This design was run with a modified .lib file in place of the original IHP SG13G2 PDK's. Gate delays, capacitances and power were changed (see the excerpt below), so these are not the results of the original IHP SG13G2. The PDK's .lef, .gds and wire RC files are unchanged.

--- src/rtl/seq_booth_mul_if.sv ---
// rtl/seq_booth_mul_if.sv - start/busy/done handshake and operand/product bus of the Booth multiplier
interface seq_booth_mul_if #(
  parameter int WIDTH = 32
);
  logic             start;
  logic             signed_mode;
  logic [WIDTH-1:0] a;
  logic [WIDTH-1:0] b;
  logic             busy;
  logic             done;
  logic [WIDTH-1:0] z_high;
  logic [WIDTH-1:0] z_low;

  modport master (
    output start, signed_mode, a, b,
    input  busy, done, z_high, z_low
  );

  modport slave (
    input  start, signed_mode, a, b,
    output busy, done, z_high, z_low
  );
endinterface

--- src/rtl/seq_booth_mul.sv ---
// rtl/seq_booth_mul.sv - iterative radix-4 Booth multiplier, one digit per cycle, signed/unsigned
module seq_booth_mul #(
  parameter int WIDTH = 32
) (
  input logic           clk,
  input logic           clr,
  seq_booth_mul_if.slave bus
);
  localparam int ITER  = WIDTH / 2 + 1;
  localparam int EW    = WIDTH + 2;
  localparam int ACC_W = 2 * WIDTH + 6;
  localparam int CW    = $clog2(ITER + 1);

  typedef enum logic [1:0] {IDLE, RUN, DONE} state_t;

  state_t           state_q, state_d;
  logic [EW-1:0]    mcand_q, mcand_d;
  logic [EW-1:0]    mult_q, mult_d;
  logic             prev_q, prev_d;
  logic [ACC_W-1:0] acc_q, acc_d;
  logic [CW-1:0]    cnt_q, cnt_d;
  logic [WIDTH-1:0] zh_q, zh_d;
  logic [WIDTH-1:0] zl_q, zl_d;

  logic             accept;
  logic             last_step;
  logic [2:0]       trip;
  logic [ACC_W-1:0] m_ext;
  logic [ACC_W-1:0] pp;
  logic [ACC_W-1:0] sum;
  logic [ACC_W-1:0] acc_step;

  assign accept    = bus.start && (state_q != RUN);
  assign last_step = (state_q == RUN) && (cnt_q == CW'(ITER - 1));

  always_ff @(posedge clk or negedge clr) begin
    if (!clr) begin
      state_q <= IDLE;
    end else begin
      state_q <= state_d;
    end
  end

  always_comb begin
    state_d = state_q;
    case (state_q)
      IDLE:    if (bus.start) state_d = RUN;
      RUN:     if (last_step) state_d = DONE;
      DONE:    state_d = bus.start ? RUN : IDLE;
      default: state_d = IDLE;
    endcase
  end

  always_comb begin
    bus.busy   = (state_q == RUN);
    bus.done   = (state_q == DONE);
    bus.z_high = zh_q;
    bus.z_low  = zl_q;
  end

  // Digits are added at weight 2^(2*ITER) so that after ITER right shifts the accumulator holds the product exactly.
  always_comb begin
    m_ext = {{(ACC_W - EW){mcand_q[EW-1]}}, mcand_q};
    trip  = {mult_q[1:0], prev_q};
    case (trip)
      3'b001, 3'b010: pp = m_ext;
      3'b011:         pp = m_ext << 1;
      3'b100:         pp = -(m_ext << 1);
      3'b101, 3'b110: pp = -m_ext;
      default:        pp = '0;
    endcase
    sum      = acc_q + (pp << (2 * ITER));
    acc_step = $signed(sum) >>> 2;
  end

  always_comb begin
    mcand_d = mcand_q;
    mult_d  = mult_q;
    prev_d  = prev_q;
    acc_d   = acc_q;
    cnt_d   = cnt_q;
    zh_d    = zh_q;
    zl_d    = zl_q;
    if (accept) begin
      mcand_d = bus.signed_mode ? {{2{bus.a[WIDTH-1]}}, bus.a} : {2'b00, bus.a};
      mult_d  = bus.signed_mode ? {{2{bus.b[WIDTH-1]}}, bus.b} : {2'b00, bus.b};
      prev_d  = 1'b0;
      acc_d   = '0;
      cnt_d   = '0;
    end else if (state_q == RUN) begin
      acc_d  = acc_step;
      mult_d = {2'b00, mult_q[EW-1:2]};
      prev_d = mult_q[1];
      cnt_d  = cnt_q + CW'(1);
      if (last_step) begin
        zh_d = acc_step[2*WIDTH-1:WIDTH];
        zl_d = acc_step[WIDTH-1:0];
      end
    end
  end

  always_ff @(posedge clk or negedge clr) begin
    if (!clr) begin
      mcand_q <= '0;
      mult_q  <= '0;
      prev_q  <= 1'b0;
      acc_q   <= '0;
      cnt_q   <= '0;
      zh_q    <= '0;
      zl_q    <= '0;
    end else begin
      mcand_q <= mcand_d;
      mult_q  <= mult_d;
      prev_q  <= prev_d;
      acc_q   <= acc_d;
      cnt_q   <= cnt_d;
      zh_q    <= zh_d;
      zl_q    <= zl_d;
    end
  end
endmodule

--- src/flat_wrapper.sv ---
// flat-port wrapper written by rule: the top's interface ports become plain ports
module seq_booth_mul_flat 
#(
  parameter int WIDTH = 32
)
  (clk, clr, bus_start, bus_signed_mode, bus_a, bus_b, bus_busy, bus_done, bus_z_high, bus_z_low);
  seq_booth_mul_if #(.WIDTH(WIDTH)) bus_i ();
  input logic clk;
  input logic clr;
  input wire logic [$bits(bus_i.start)-1:0] bus_start;
  input wire logic [$bits(bus_i.signed_mode)-1:0] bus_signed_mode;
  input wire logic [$bits(bus_i.a)-1:0] bus_a;
  input wire logic [$bits(bus_i.b)-1:0] bus_b;
  output wire logic [$bits(bus_i.busy)-1:0] bus_busy;
  output wire logic [$bits(bus_i.done)-1:0] bus_done;
  output wire logic [$bits(bus_i.z_high)-1:0] bus_z_high;
  output wire logic [$bits(bus_i.z_low)-1:0] bus_z_low;
  assign bus_i.start = bus_start;
  assign bus_i.signed_mode = bus_signed_mode;
  assign bus_i.a = bus_a;
  assign bus_i.b = bus_b;
  assign bus_busy = bus_i.busy;
  assign bus_done = bus_i.done;
  assign bus_z_high = bus_i.z_high;
  assign bus_z_low = bus_i.z_low;
  seq_booth_mul #(.WIDTH(WIDTH)) u_core (.clk(clk), .clr(clr), .bus(bus_i));
endmodule
--- config.mk ---
export PLATFORM = ihp-sg13g2
export DESIGN_NAME = seq_booth_mul_flat
export DESIGN_NICKNAME = d
export VERILOG_FILES = /design/src/rtl/seq_booth_mul_if.sv /design/src/rtl/seq_booth_mul.sv /design/src/flat_wrapper.sv
export SDC_FILE = /design/constraint.sdc
export NUM_CORES = 1
export LEC_CHECK = 0
export ABC_AREA = 1
export BUFFER_PORTS_ARGS = -buffer_cell sg13g2_buf_1
export CAP_MARGIN = 20
export CELL_PAD_IN_SITES_DETAIL_PLACEMENT = 1
export CELL_PAD_IN_SITES_GLOBAL_PLACEMENT = 2
export CORE_UTILIZATION = 35
export CTS_CLUSTER_SIZE = 5
export DETAILED_ROUTE_END_ITERATION = 7
export HOLD_SLACK_MARGIN = 0.06
export LIB_FILES = /design/modified/sg13g2_stdcell_typ_1p20V_25C.lib
export PLACE_DENSITY = 0.84
export SLEW_MARGIN = 20
export SYNTH_ARGS = -nofsm -noshare
export SYNTH_HDL_FRONTEND = slang
export SYNTH_SLANG_ARGS = --single-unit
--- constraint.sdc ---
create_clock -name clk -period 2.07 [get_ports clk]
set_input_delay 0.207 -clock clk [delete_from_list [all_inputs] [get_ports clk]]
set_output_delay 0.207 -clock clk [all_outputs]
set_load 0.01 [all_outputs]
--- ihp-sg13g2_excerpts/config.mk ---
# From ihp-sg13g2/config.mk (excerpt)
# The design's config.mk overrides what is set with ?=.
export DONT_USE_CELLS += \
sg13g2_lgcp_1 \
sg13g2_sighold \
sg13g2_slgcp_1 \
sg13g2_dfrbp_2
export IO_PLACER_V ?= Metal2
export IO_PLACER_H ?= Metal3
export MIN_ROUTING_LAYER    ?= Metal2
export MAX_ROUTING_LAYER    ?= Metal5
--- ihp-sg13g2_excerpts/tech.lef ---
# From ihp-sg13g2/lef/sg13g2_tech.lef (excerpt)
LAYER Metal2
  TYPE ROUTING ;
  DIRECTION VERTICAL ;
  PITCH 0.48 ;
  WIDTH 0.20 ;
END Metal2
LAYER Metal3
  TYPE ROUTING ;
  DIRECTION HORIZONTAL ;
  PITCH 0.42 ;
  WIDTH 0.20 ;
END Metal3
LAYER Metal4
  TYPE ROUTING ;
  DIRECTION VERTICAL ;
  PITCH 0.48 ;
  WIDTH 0.20 ;
END Metal4
LAYER Metal5
  TYPE ROUTING ;
  DIRECTION HORIZONTAL ;
  PITCH 0.42 ;
  WIDTH 0.20 ;
END Metal5
# From ihp-sg13g2/lef/sg13g2_stdcell.lef (excerpt)
SITE CoreSite
  CLASS CORE ;
  SIZE 0.48 BY 3.78 ;
END CoreSite
--- ihp-sg13g2_excerpts/setRC.tcl ---
# From ihp-sg13g2/setRC.tcl (excerpt)
# kohm/um and pF/um, for estimates until the routed wires are extracted.
set_layer_rc -layer Metal2 -resistance 2.53519E-03 -capacitance 1.69121E-04
set_layer_rc -layer Metal3 -resistance 1.54329E-03 -capacitance 1.82832E-04
set_layer_rc -layer Metal4 -resistance 6.31424E-04 -capacitance 1.66454E-04
set_layer_rc -layer Metal5 -resistance 6.84051E-04 -capacitance 8.57431E-05
set_wire_rc -signal -resistance 2.07259E-03 -capacitance 1.73072E-04
set_wire_rc -clock -resistance 2.48603E-03 -capacitance 1.44812E-04
--- ihp-sg13g2_excerpts/modified/cells.lib ---
/* modified .lib: these are not the original PDK's values */
/* An excerpt, not the whole library; the values are the modified ones that the flow read. It holds,
   for a selection of cell families, the type with the most instances after synthesis. It also
   covers part of the worst setup path after synthesis. Delay tables are given for some arcs of that
   path, cut to the rows and columns near its slews and loads. Further tables are examples, with
   their first few index points only. Everything else is left out. */
/* /design/modified/sg13g2_stdcell_typ_1p20V_25C.lib (modified) */
library (sg13g2_stdcell_typ_1p20V_25C) {
  delay_model : table_lookup;
  capacitive_load_unit (1,pf);
  leakage_power_unit : "1pW";
  time_unit : "1ns";
  voltage_unit : "1V";
  input_threshold_pct_fall : 50;
  input_threshold_pct_rise : 50;
  nom_voltage : 1.2;
  output_threshold_pct_fall : 50;
  output_threshold_pct_rise : 50;
  slew_lower_threshold_pct_fall : 20;
  slew_lower_threshold_pct_rise : 20;
  slew_upper_threshold_pct_fall : 80;
  slew_upper_threshold_pct_rise : 80;
  power_lut_template (POWER_7x7ds1) {
    variable_1 : input_transition_time;
    variable_2 : total_output_net_capacitance;
  }
  lu_table_template (TIMING_DELAY_7x7ds1) {
    variable_1 : input_net_transition;
    variable_2 : total_output_net_capacitance;
  }
  power_lut_template (passive_POWER_7x1ds1) {
    variable_1 : input_transition_time;
  }
  cell (sg13g2_a22oi_1) {
    area : 10.8486;
    cell_leakage_power : 116.647;
    pin (Y) {
      direction : "output";
      function : "!((A1*A2)+(B1*B2))";
      max_capacitance : 0.3;
      timing () {
        related_pin : "A1";
        timing_sense : negative_unate;
        timing_type : combinational;
        cell_rise (TIMING_DELAY_7x7ds1) {
          index_1 ("0.0186, 0.0966, 0.174");
          index_2 ("0.001, 0.0234");
          values ( \
            "0.0400157, 0.137307", \
            "0.0607007, 0.161953", \
            "0.0730014, 0.182468" \
          );
        }
      }
    }
    pin (A1) {
      direction : "input";
      capacitance : 0.00356915;
      rise_capacitance : 0.00354266;
      fall_capacitance : 0.00359565;
    }
    pin (A2) {
      direction : "input";
      capacitance : 0.00356004;
      rise_capacitance : 0.00361912;
      fall_capacitance : 0.00350098;
    }
    pin (B1) {
      direction : "input";
      capacitance : 0.00349355;
      rise_capacitance : 0.00365131;
      fall_capacitance : 0.0033358;
    }
    pin (B2) {
      direction : "input";
      capacitance : 0.0034677;
      rise_capacitance : 0.00354061;
      fall_capacitance : 0.0033948;
    }
  }
  cell (sg13g2_and2_1) {
    area : 9.072;
    pin (X) {
      direction : "output";
      function : "(A*B)";
      max_capacitance : 0.3;
      timing () {
        related_pin : "A";
        timing_sense : positive_unate;
        timing_type : combinational;
        cell_fall (TIMING_DELAY_7x7ds1) {
          index_1 ("0.0186, 0.0966");
          index_2 ("0.001, 0.0234");
          values ( \
            "0.0360835, 0.0718707", \
            "0.05756, 0.0942394" \
          );
        }
      }
    }
    pin (A) {
      direction : "input";
      capacitance : 0.00249171;
      rise_capacitance : 0.00249348;
      fall_capacitance : 0.00248993;
    }
    pin (B) {
      direction : "input";
      capacitance : 0.0024854;
      rise_capacitance : 0.00253771;
      fall_capacitance : 0.00243309;
    }
  }
  cell (sg13g2_and3_1) {
    area : 12.7008;
    cell_leakage_power : 85.064;
    pin (X) {
      direction : "output";
      function : "(A*B*C)";
      max_capacitance : 0.3;
    }
    pin (A) {
      direction : "input";
      capacitance : 0.00248501;
      rise_capacitance : 0.00247803;
      fall_capacitance : 0.00249197;
    }
    pin (B) {
      direction : "input";
      capacitance : 0.00246412;
      rise_capacitance : 0.0025054;
      fall_capacitance : 0.00242284;
    }
    pin (C) {
      direction : "input";
      capacitance : 0.00247203;
      rise_capacitance : 0.00252508;
      fall_capacitance : 0.00241898;
    }
  }
  cell (sg13g2_buf_1) {
    area : 7.2576;
    cell_leakage_power : 69.4997;
    pin (X) {
      direction : "output";
      function : "A";
      max_capacitance : 0.3;
      timing () {
        related_pin : "A";
        timing_sense : positive_unate;
        timing_type : combinational;
        cell_rise (TIMING_DELAY_7x7ds1) {
          index_1 ("0.0186, 0.0966, 0.174");
          index_2 ("0.001, 0.0234, 0.039");
          values ( \
            "0.0457248, 0.10609, 0.14618", \
            "0.0763364, 0.13729, 0.177445", \
            "0.095485, 0.157117, 0.197196" \
          );
        }
      }
    }
    pin (A) {
      direction : "input";
      capacitance : 0.00296504;
      rise_capacitance : 0.00300348;
      fall_capacitance : 0.00292661;
    }
  }
  cell (sg13g2_dfrbpq_1) {
    area : 48.9888;
    cell_leakage_power : 326.73;
    pin (Q) {
      direction : "output";
      function : "IQ";
      max_capacitance : 0.3;
      timing () {
        related_pin : "CLK";
        timing_sense : non_unate;
        timing_type : rising_edge;
        cell_fall (TIMING_DELAY_7x7ds1) {
          index_1 ("0.0186, 0.0966");
          index_2 ("0.001, 0.0234, 0.039");
          values ( \
            "0.160456, 0.217483, 0.25348", \
            "0.19957, 0.256727, 0.292867" \
          );
        }
      }
    }
    pin (CLK) {
      direction : "input";
      capacitance : 0.00282507;
      rise_capacitance : 0.00302874;
      fall_capacitance : 0.00258746;
      internal_power () {
        rise_power (passive_POWER_7x1ds1) {
          index_1 ("0.0186, 0.0966");
          values ( \
            "0.00574434, 0.00554346" \
          );
        }
      }
    }
    pin (D) {
      direction : "input";
      capacitance : 0.00144801;
      rise_capacitance : 0.00143772;
      fall_capacitance : 0.00145831;
    }
    pin (RESET_B) {
      direction : "input";
      capacitance : 0.00518839;
      rise_capacitance : 0.00519852;
      fall_capacitance : 0.00517995;
    }
    ff (IQ,IQN) {
      clear : "RESET_B'";
      clocked_on : "CLK";
      next_state : "D";
    }
  }
  cell (sg13g2_inv_1) {
    area : 5.4432;
    cell_leakage_power : 54.1828;
    pin (Y) {
      direction : "output";
      function : "!(A)";
      max_capacitance : 0.3;
      internal_power () {
        related_pin : "A";
        rise_power (POWER_7x7ds1) {
          index_1 ("0.0186, 0.0966");
          index_2 ("0.001, 0.0234, 0.039");
          values ( \
            "0.00101731, 0.0013082, 0.0013042", \
            "0.00101701, 0.00114627, 0.00119763" \
          );
        }
      }
    }
    pin (A) {
      direction : "input";
      capacitance : 0.00283878;
      rise_capacitance : 0.00289001;
      fall_capacitance : 0.00278755;
    }
  }
  cell (sg13g2_inv_2) {
    area : 7.2576;
    pin (Y) {
      direction : "output";
      function : "!(A)";
      max_capacitance : 0.6;
      timing () {
        related_pin : "A";
        timing_sense : negative_unate;
        timing_type : combinational;
        cell_fall (TIMING_DELAY_7x7ds1) {
          index_1 ("0.0186, 0.0966, 0.174");
          index_2 ("0.001, 0.0468");
          values ( \
            "0.0148804, 0.0616335", \
            "0.0294276, 0.100834", \
            "0.0369475, 0.130023" \
          );
        }
      }
    }
    pin (A) {
      direction : "input";
      capacitance : 0.00561813;
      rise_capacitance : 0.00571864;
      fall_capacitance : 0.00551762;
    }
  }
  cell (sg13g2_mux2_1) {
    area : 18.144;
    cell_leakage_power : 221.705;
    pin (X) {
      direction : "output";
      function : "(!S*A0)+(S*A1)";
      max_capacitance : 0.3;
      timing () {
        related_pin : "A0";
        timing_sense : positive_unate;
        timing_type : combinational;
        cell_rise (TIMING_DELAY_7x7ds1) {
          index_1 ("0.0186, 0.0966");
          index_2 ("0.001, 0.0234, 0.039");
          values ( \
            "0.0762072, 0.144328, 0.187146", \
            "0.110464, 0.178905, 0.221816" \
          );
        }
      }
    }
    pin (A0) {
      direction : "input";
      capacitance : 0.00264152;
      rise_capacitance : 0.00268186;
      fall_capacitance : 0.00260118;
    }
    pin (A1) {
      direction : "input";
      capacitance : 0.00274038;
      rise_capacitance : 0.00278056;
      fall_capacitance : 0.0027002;
    }
    pin (S) {
      direction : "input";
      capacitance : 0.00479779;
      rise_capacitance : 0.00484176;
      fall_capacitance : 0.00475383;
    }
  }
  cell (sg13g2_nand2_1) {
    area : 7.2576;
    cell_leakage_power : 64.9965;
    pin (Y) {
      direction : "output";
      function : "!(A*B)";
      max_capacitance : 0.3;
      timing () {
        related_pin : "A";
        timing_sense : negative_unate;
        timing_type : combinational;
        cell_rise (TIMING_DELAY_7x7ds1) {
          index_1 ("0.0186, 0.0966");
          index_2 ("0.001, 0.0234");
          values ( \
            "0.0236267, 0.0903347", \
            "0.0454538, 0.134694" \
          );
        }
      }
    }
    pin (A) {
      direction : "input";
      capacitance : 0.00360741;
      rise_capacitance : 0.00365955;
      fall_capacitance : 0.00355528;
    }
    pin (B) {
      direction : "input";
      capacitance : 0.00372265;
      rise_capacitance : 0.00387004;
      fall_capacitance : 0.00357525;
    }
  }
  cell (sg13g2_nor2_1) {
    area : 7.2576;
    cell_leakage_power : 82.0943;
    pin (Y) {
      direction : "output";
      function : "!(A+B)";
      max_capacitance : 0.3;
      internal_power () {
        related_pin : "B";
        rise_power (POWER_7x7ds1) {
          index_1 ("0.0186, 0.0966");
          index_2 ("0.001, 0.0234");
          values ( \
            "0.00105204, 0.00124882", \
            "0.00101276, 0.00112952" \
          );
        }
      }
    }
    pin (A) {
      direction : "input";
      capacitance : 0.00319271;
      rise_capacitance : 0.00316279;
      fall_capacitance : 0.00322264;
    }
    pin (B) {
      direction : "input";
      capacitance : 0.00306501;
      rise_capacitance : 0.00314241;
      fall_capacitance : 0.00298761;
    }
  }
  cell (sg13g2_nor4_2) {
    area : 21.7728;
    pin (Y) {
      direction : "output";
      function : "!(A+B+C+D)";
      max_capacitance : 0.6;
      timing () {
        related_pin : "D";
        timing_sense : negative_unate;
        timing_type : combinational;
        cell_rise (TIMING_DELAY_7x7ds1) {
          index_1 ("0.0186, 0.0966");
          index_2 ("0.001, 0.0468");
          values ( \
            "0.0373595, 0.203948", \
            "0.0519223, 0.219319" \
          );
        }
      }
    }
    pin (A) {
      direction : "input";
      capacitance : 0.00604682;
      rise_capacitance : 0.00597697;
      fall_capacitance : 0.00611667;
    }
    pin (B) {
      direction : "input";
      capacitance : 0.00600302;
      rise_capacitance : 0.0059848;
      fall_capacitance : 0.00602122;
    }
    pin (C) {
      direction : "input";
      capacitance : 0.00595566;
      rise_capacitance : 0.00598516;
      fall_capacitance : 0.00592617;
    }
    pin (D) {
      direction : "input";
      capacitance : 0.00581067;
      rise_capacitance : 0.00600461;
      fall_capacitance : 0.00561672;
    }
  }
  cell (sg13g2_o21ai_1) {
    area : 9.072;
    cell_leakage_power : 81.0496;
    pin (Y) {
      direction : "output";
      function : "!((A1+A2)*B1)";
      max_capacitance : 0.3;
      timing () {
        related_pin : "A1";
        timing_sense : negative_unate;
        timing_type : combinational;
        cell_rise (TIMING_DELAY_7x7ds1) {
          index_1 ("0.0186, 0.0966");
          index_2 ("0.001, 0.0234");
          values ( \
            "0.0574837, 0.192319", \
            "0.0819995, 0.220188" \
          );
        }
      }
    }
    pin (A1) {
      direction : "input";
      capacitance : 0.00451788;
      rise_capacitance : 0.004642;
      fall_capacitance : 0.00439375;
    }
    pin (A2) {
      direction : "input";
      capacitance : 0.0044764;
      rise_capacitance : 0.0047269;
      fall_capacitance : 0.0042259;
    }
    pin (B1) {
      direction : "input";
      capacitance : 0.0043009;
      rise_capacitance : 0.00442149;
      fall_capacitance : 0.00418032;
    }
  }
  cell (sg13g2_xnor2_1) {
    area : 14.5152;
    cell_leakage_power : 138.285;
    pin (Y) {
      direction : "output";
      function : "!(A^B)";
      max_capacitance : 0.3;
      timing () {
        related_pin : "A";
        timing_sense : non_unate;
        timing_type : combinational;
        cell_rise (TIMING_DELAY_7x7ds1) {
          index_1 ("0.0186, 0.0966");
          index_2 ("0.001, 0.0234");
          values ( \
            "0.041341, 0.141675", \
            "0.0622727, 0.166123" \
          );
        }
      }
    }
    pin (A) {
      direction : "input";
      capacitance : 0.00764563;
      rise_capacitance : 0.00769077;
      fall_capacitance : 0.0076005;
    }
    pin (B) {
      direction : "input";
      capacitance : 0.0069201;
      rise_capacitance : 0.00694907;
      fall_capacitance : 0.00689113;
    }
  }
}
(results with the modified .lib)
== After elaboration in Yosys (flattened, before gate mapping) ==
Cells that the tools add are included.

* ROM bits: 0
* RAM bits: 0
* Memories: 0
* Bits in latches: 0
* Register bits: 210
* Bits of input ports: 68
* Output and inout port bits: 66
* Logic and storage cells: 48

* $mul: 0
* Eq/ne operators: 12
* Div/mod/pow operators: 0
* Shifts and indexed selects: 0
* Add/subtract/negate cells: 4
* Magnitude comparators: 0
* Reduce and logical (&&, ||, !) cells: 8
* Mux-type cells: 15
* Bitwise logic cells: 1

{| class="wikitable"
|+ Operator list
! cell !! number
|-
| $pmux 36 s4 || 1
|-
| $mux 70 || 2
|-
| $mux 34 || 4
|-
| $neg 36->36 || 2
|-
| $add 70x70->70 || 1
|-
| $mux 5 || 2
|-
| $eq 3x3->1 const B || 3
|-
| $eq 3x2->1 const B || 2
|-
| $pmux 2 s3 || 1
|-
| $add 5x1->5 const B || 1
|-
| $eq 5x5->1 const B || 1
|-
| $mux 2 || 2
|-
| $ne 2x1->1 const B || 2
|-
| $reduce_or 2->1 || 2
|-
| $eq 3x1->1 const B || 1
|-
| $mux 1 || 3
|-
| $reduce_and 3->1 || 1
|-
| $eq 2x1->1 const B || 1
|-
| $eq 2x2->1 const B || 1
|-
| $logic_and 1x1->1 || 2
|-
| $logic_not 2->1 || 1
|-
| $ne 2x2->1 const B || 1
|-
| $reduce_and 2->1 || 1
|-
| $reduce_bool 2->1 || 1
|-
| $not 1->1 || 1
|}

== Depth between registers and ports, before layout ==
* Depth after elaboration: 6
* Gate-level depth with buffers: 41

== Least setup slack after synthesis ==
No wires, ideal clock.

* Path type: reg2reg
* Start point: reg u_core.mcand_q[0]
* End point: reg u_core.acc_q[65]
* Path slack: -0.005 ns
* Arrival: 1.958 ns
* Required time: 1.954 ns
* Cell stages (with the launch flop): 39
* Library setup time: 0.116 ns
* Period minus slack after synthesis: 2.075 ns
* Cell sequence: dfrbpq_1 nor2_2 inv_2 nor2_2 inv_2 nor3_2 inv_2 nor4_2 inv_2 nor4_2 inv_2 nor4_2 inv_2 nor4_2 inv_2 nor4_2 inv_2 nor4_2 [... 3 more ...] nor3_2 inv_2 nor2_2 inv_4 nor3_2 nor2_2 nor2_2 nor2_2 nor2_2 nor2_2 nor3_2 inv_2 nor2_2 nor2_2 and2_1 nor3_2 nor2_2 inv_2

* Word-level cells in the longest chain between the ends: 5
* Elaborated cells on any way between the ends: 6

{| class="wikitable"
|+ Ends and longest elaborated chain
! what !! line !! text
|-
| start: declaration || seq_booth_mul.sv:17 || <nowiki>logic [EW-1:0] mcand_q, mcand_d;</nowiki>
|-
| start signal: assignment || seq_booth_mul.sv:112 || <nowiki>mcand_q <= mcand_d;</nowiki>
|-
| $neg 36->36, on equally long branches || seq_booth_mul.sv:69, seq_booth_mul.sv:68 ||
|-
| $pmux 36 s4 (*) || seq_booth_mul.sv:65 || <nowiki>case (trip)</nowiki>
|-
| $add 70x70->70 (*) || seq_booth_mul.sv:72 || <nowiki>sum = acc_q + (pp << (2 * ITER));</nowiki>
|-
| $mux 70 (*) || seq_booth_mul.sv:90 || <nowiki>end else if (state_q == RUN) begin</nowiki>
|-
| $mux 70 (*) || seq_booth_mul.sv:84 || <nowiki>if (accept) begin</nowiki>
|-
| end signal: assignment || seq_booth_mul.sv:107 || <nowiki>acc_q <= '0;</nowiki>
|-
| end signal: assignment || seq_booth_mul.sv:115 || <nowiki>acc_q <= acc_d;</nowiki>
|-
| end: declaration || seq_booth_mul.sv:20 || <nowiki>logic [ACC_W-1:0] acc_q, acc_d;</nowiki>
|}

Every way passes the cells marked *; elsewhere a longest branch is shown, timed or not. The select of a mux whose other input is x is not followed.
A chain may end at the register's enable or synchronous reset.

== Worst setup path after layout ==
* Start point: reg u_core.mcand_q[0]
* End point: reg u_core.acc_q[61]

The elaborated chain is that of the path after synthesis.

== The excerpt's cells in the synthesized netlist ==
{| class="wikitable"
|+ Cells by type
! library cell !! number !! total area (sq um)
|-
| nor2_1 || 276 || 2003.1
|-
| inv_1 || 244 || 1328.1
|-
| dfrbpq_1 || 203 || 9944.7
|-
| a22oi_1 || 77 || 835.3
|-
| mux2_1 || 63 || 1143.1
|-
| buf_1 || 51 || 370.1
|-
| xnor2_1 || 31 || 450.0
|-
| inv_2 || 24 || 174.2
|-
| nor4_2 || 14 || 304.8
|-
| nand2_1 || 4 || 29.0
|-
| and3_1 || 2 || 25.4
|-
| o21ai_1 || 2 || 18.1
|-
| and2_1 || 1 || 9.1
|-
| other types (14) || 343 || 3636.1
|-
| all cells || 1335 || 20271.2
|}

== Cell delays on the worst setup path before layout ==
No wires, ideal clock.

* Path type: reg2reg
* Launch clock arrival: 0.0000 ns

{| class="wikitable"
|+ Arcs
! library cell !! arc !! edge in and out !! input slew (ns) !! output load (pF) !! cell delay (ns) !! arrival at the output (ns)
|-
| dfrbpq_1 || CLK -> Q || rise -> fall || 0.0000 || 0.0145 || 0.1855 || 0.1855
|-
| nor2_2 || A -> Y || fall -> rise || 0.0553 || 0.0127 || 0.0522 || 0.2377
|-
| inv_2 || A -> Y || rise -> fall || 0.0452 || 0.0057 || 0.0255 || 0.2632
|-
| nor2_2 || B -> Y || fall -> rise || 0.0169 || 0.0160 || 0.0456 || 0.3088
|-
| inv_2 || A -> Y || rise -> fall || 0.0509 || 0.0087 || 0.0304 || 0.3392
|-
| nor3_2 || C -> Y || fall -> rise || 0.0214 || 0.0127 || 0.0600 || 0.3992
|-
| inv_2 || A -> Y || rise -> fall || 0.0708 || 0.0056 || 0.0310 || 0.4302
|-
| nor4_2 || D -> Y || fall -> rise || 0.0206 || 0.0127 || 0.0802 || 0.5104
|-
| inv_2 || A -> Y || rise -> fall || 0.1014 || 0.0056 || 0.0372 || 0.5476
|-
| nor4_2 || D -> Y || fall -> rise || 0.0249 || 0.0127 || 0.0810 || 0.6286
|-
| inv_2 || A -> Y || rise -> fall || 0.1017 || 0.0056 || 0.0373 || 0.6659
|-
| nor4_2 || D -> Y || fall -> rise || 0.0250 || 0.0128 || 0.0815 || 0.7474
|-
| [... 15 more ...] || -- || -- || -- || -- || -- || --
|-
| nor2_2 || B -> Y || fall -> rise || 0.0282 || 0.0092 || 0.0355 || 1.6130
|-
| nor2_2 || B -> Y || rise -> fall || 0.0342 || 0.0122 || 0.0237 || 1.6367
|-
| nor2_2 || A -> Y || fall -> rise || 0.0340 || 0.0060 || 0.0356 || 1.6723
|-
| nor2_2 || B -> Y || rise -> fall || 0.0264 || 0.0180 || 0.0266 || 1.6990
|-
| nor3_2 || C -> Y || fall -> rise || 0.0270 || 0.0057 || 0.0421 || 1.7411
|-
| inv_2 || A -> Y || rise -> fall || 0.0439 || 0.0122 || 0.0330 || 1.7741
|-
| nor2_2 || A -> Y || fall -> rise || 0.0248 || 0.0123 || 0.0452 || 1.8192
|-
| nor2_2 || B -> Y || rise -> fall || 0.0411 || 0.0055 || 0.0192 || 1.8384
|-
| and2_1 || A -> X || fall -> fall || 0.0162 || 0.0057 || 0.0429 || 1.8813
|-
| nor3_2 || C -> Y || fall -> rise || 0.0185 || 0.0060 || 0.0414 || 1.9227
|-
| nor2_2 || B -> Y || rise -> fall || 0.0458 || 0.0055 || 0.0200 || 1.9427
|-
| inv_2 || A -> Y || fall -> rise || 0.0153 || 0.0014 || 0.0154 || 1.9581
|}

* Arrival: 1.9581 ns
* Required time: 1.9535 ns
* Path slack: -0.0046 ns

(results with the modified .lib)
==> results by group <==
Layout
  – # diodes: 0
  – Area grow syn2layout: 32.10%
  – Layout Nets: roughly 1,900
  – Share of layout cells above drive strength 1: between 10% and 20%
  – Fillers: 3,981

Floorplan
  – Core area: between 50,000 and 60,000 um2
  – Die Wd: approximately 280 um
  – Num rows: 63
  – Initial Util: between 30 and 40%
  – Die area: approximately 76,000 um2
  – Well Taps: 0
  – Die height: 275.7 um
  – IO Count: between 100 and 150

Critical path
  – WP buf/inv: 13
  – Worst Setup Start Kind: flip-flop
  – Crit-path max FO: 3
  – CP required: roughly 2.3 ns
  – R2r setup slk: -0.16 ns
  – Crit path top cell by count: inv_2
  – Slowest CP cell: dfrbpq_2
  – CP max stage delay: 0.19 ns
  – Crit path max-delay family: simple AND/OR/NAND/NOR gates
  – Kind of critical path: flip-flop to flip-flop
  – CP Data Arrival Time: approximately 2.4 ns
  – CP endpoint kind: flip-flop

Placement
  – Final HPWL DP: ~36 mm
  – Final GP Congestion: around 0.53
  – Port-buffer cells: roughly 130
  – Pre-CTS WS: -0.2170 ns

Global routing
  – Gr ovfl total: 0
  – Total track usage: between 8 and 9%
  – First-pass GRT wire length: 75.71 mm
  – Largest net degree at the start of global routing: 9
  – Initial antenna violation count: 0
  – Vias in the first global route: roughly 11,000

STA
  – Max-fanout violation count: 0
  – Minimum clock period: roughly 2.2 ns
  – RSZ-0062 raised after global routing: yes
  – Final period util: 107.7%
  – Pins Over Slew Limit: 0
  – Setup Viol. Count Final: 23
  – Max Clock Skew: ~0.0099 ns
  – Hold Fails Final Rpt: 0
  – Max-slew headroom: 84.48%
  – Max Fclk: around 450 MHz
  – Final WS setup: -0.1593 ns
  – Slew @ Worst Pin: 0.3892 ns

CTS
  – CTS Buf Count: 50
  – CTS Root Buffer Type: buf_8
  – TritonCTS clock tree: built
  – Maximum clock path buffer count: 3
  – Clock Latency Late Sink: between 0.3 and 0.4 ns
  – Worst-path clk slew: around 0.020 ns
  – Clock Sinks: 203
  – H-tree depth: 3

Route
  – DRC errors left: 0
  – Total number of vias: a little over 10,000
  – Drt wl/cell: around 27 um
  – Vias per cell: approximately 5.6
  – Initial drt markers: 397
  – Total wire length: a little under 50 mm
  – Drt first pass iters: 4
  – Number of routed nets with antenna violations: 0

Synthesis
  – Register bit total from synthesis: around 200
  – Netlist Area Pre-Place: a little over 20,000 um2
  – Count of different cell masters after synthesis: 27
  – Largest cells by area after synthesis: dfrbpq_1 49%, nor2_1 9.9%, inv_1 6.6%
  – Post-synth top cells: 276 x nor2_1, 244 x inv_1, 203 x dfrbpq_1, 107 x nor2b_1, 77 x a22oi_1
  – Synth Flop Type: dfrbpq_1
  – Gate Count Post-Synth: approximately 1,300
  – Count leader, synth: nor2_1
  – Top-area cell type share of the netlist area: 49.06%
  – Syn_area_per_cell: 15.19 um2
  – Synthesized Nets: approximately 1,400
  – Yosys warning count: 1
  – Post-synthesis sequential area ratio: 49.06%
  – Yosys top cell by area: dfrbpq_1

Run status
  – Run status: finished with violations
  – Violated checks: setup timing

Pwr
  – Pwr Total: 17.09 mW
  – Leak Pwr: between 1000 and 1500 nW
  – Max IR drop VDD: approximately 0.0096 V
  – Pwr dens: about 640 nW/um2

Min path
  – Worst hold path type: input pin to flip-flop

Job
  – MaxCap Viol Count: 0
[through the flow]
step	setup TNS (ns)	util, %	area, um2	hold slack, ns	cells
2_1_floorplan	-0.004549	-	20270	0.2628	1335
3_3_place_gp	-1.017	39.81	22750	0.2659	1671
3_5_place_dp	-3.369	39.81	22750	0.2666	1671
4_1_cts	-0.8299	46.22	26420	0.06069	1801
5_1_grt	-6.605	46.86	26780	0.06078	1820
6_report	-1.969	46.86	26780	0.06593	1820
[sequential cells by signal (all words and copies together), names as in the netlist]
register,cells
u_core.acc_q,65
u_core.mcand_q,33
u_core.mult_q,33
u_core.bus.z_high,32
u_core.bus.z_low,32
u_core.cnt_q,5
u_core.state_q,2
u_core.prev_q,1
[cell families (layout without fill, tap and decap cells)]
logic type / Yosys count / after routing / synth area share [%]
AOI/OAI and AO/OA: 171 / 171 / 9.536
DFF: 203 / 203 / 49.06
muxes: 63 / 63 / 5.639
buffers and inverters: 325 / 810 / 9.515
xor gates and xnor gates: 44 / 44 / 3.151
and+or+nand+nor: 529 / 529 / 23.10
[layout by cell type (no fill, tap or decap), types with 10 or more instances in the layout]
cell type / synthesis / final
nor4_2: 14 / 14
nor2b_1: 107 / 90
dfrbpq_1: 203 / 200
buf_1: 51 / 401
nor2_2: 24 / 67
inv_1: 244 / 225
buf_8: 0 / 10
nor3_1: 73 / 42
nor2b_2: 5 / 22
buf_2: 5 / 34
inv_2: 24 / 43
xor2_1: 13 / 13
nor3_2: 19 / 50
nor2_1: 276 / 233
dlygate4sd3_1: 0 / 47
mux2_1: 63 / 63
buf_16: 0 / 48
a221oi_1: 42 / 42
a22oi_1: 77 / 77
a21oi_1: 47 / 44
xnor2_1: 31 / 31
[worst register-to-register path, delay by kind of cell, from the launching register on]
| kind | cells | stage delay (ns) |
|---|---|---|
| AOI/OAI and AO/OA | 1 | 0.05 |
| xor gates and xnor gates | 1 | 0.08 |
| DFF | 1 | 0.19 |
| buffers and inverters | 13 | 0.68 |
| and+or+nand+nor | 18 | 1.11 |
[worst paths after layout]
kind / cells after the start / startpoint / end
hold reg to reg: 2 / u_core.bus.z_high[28]$_DFFE_PN0P_ / u_core.bus.z_high[28]$_DFFE_PN0P_
hold / removal: 3 / bus_a[0] / u_core.mcand_q[0]$_DFFE_PN0P_
setup / recovery: 33 / u_core.mcand_q[0]$_DFFE_PN0P_ / u_core.acc_q[61]$_DFFE_PN0P_
max in group asynchronous: 4 / clr / u_core.acc_q[38]$_DFFE_PN0P_
min in group asynchronous: 2 / clr / u_core.mult_q[27]$_DFFE_PN0P_
setup reg to reg: 33 / u_core.mcand_q[0]$_DFFE_PN0P_ / u_core.acc_q[61]$_DFFE_PN0P_
[power by group]
group          switching, mW  total [mW]  internal, mW
sequential             0.994        5.10          4.11
combinational           5.60        8.18          2.58
clock                   1.68        3.81          2.12
[timing repair]
item                                   4_1_cts  5_1_grt
hold buffers                                40        7
endpoints found under the hold margin       40        7
setup endpoints to repair                   26       30
pin swaps                                   20       22
resized for setup                           94       46
setup buffers                               33       19
[per-layer routing]
layer / vias up / routed length, um / part of all wire (%) / global-route usage [%]
Metal4: 0 / 305 / 0.63 / 0
Metal2: 4659 / 27140 / 56 / 20.98
Metal3: 68 / 20830 / 43 / 12.86
Metal1: 5440 / - / - / -
Metal5: - / 0 / 0 / 0
[area by class of cell]
class	count	area (um2)	area share, %
Inverter	269	1551	5.792
Clock buffer	57	2390	8.922
Multi-Input combinational cell	807	8874	33.13
Sequential cell	203	9950	37.15
Timing Repair Buffer	483	4010	14.97
Clock inverter	1	7.258	0.02710
(Power assumes the default switching activity.)
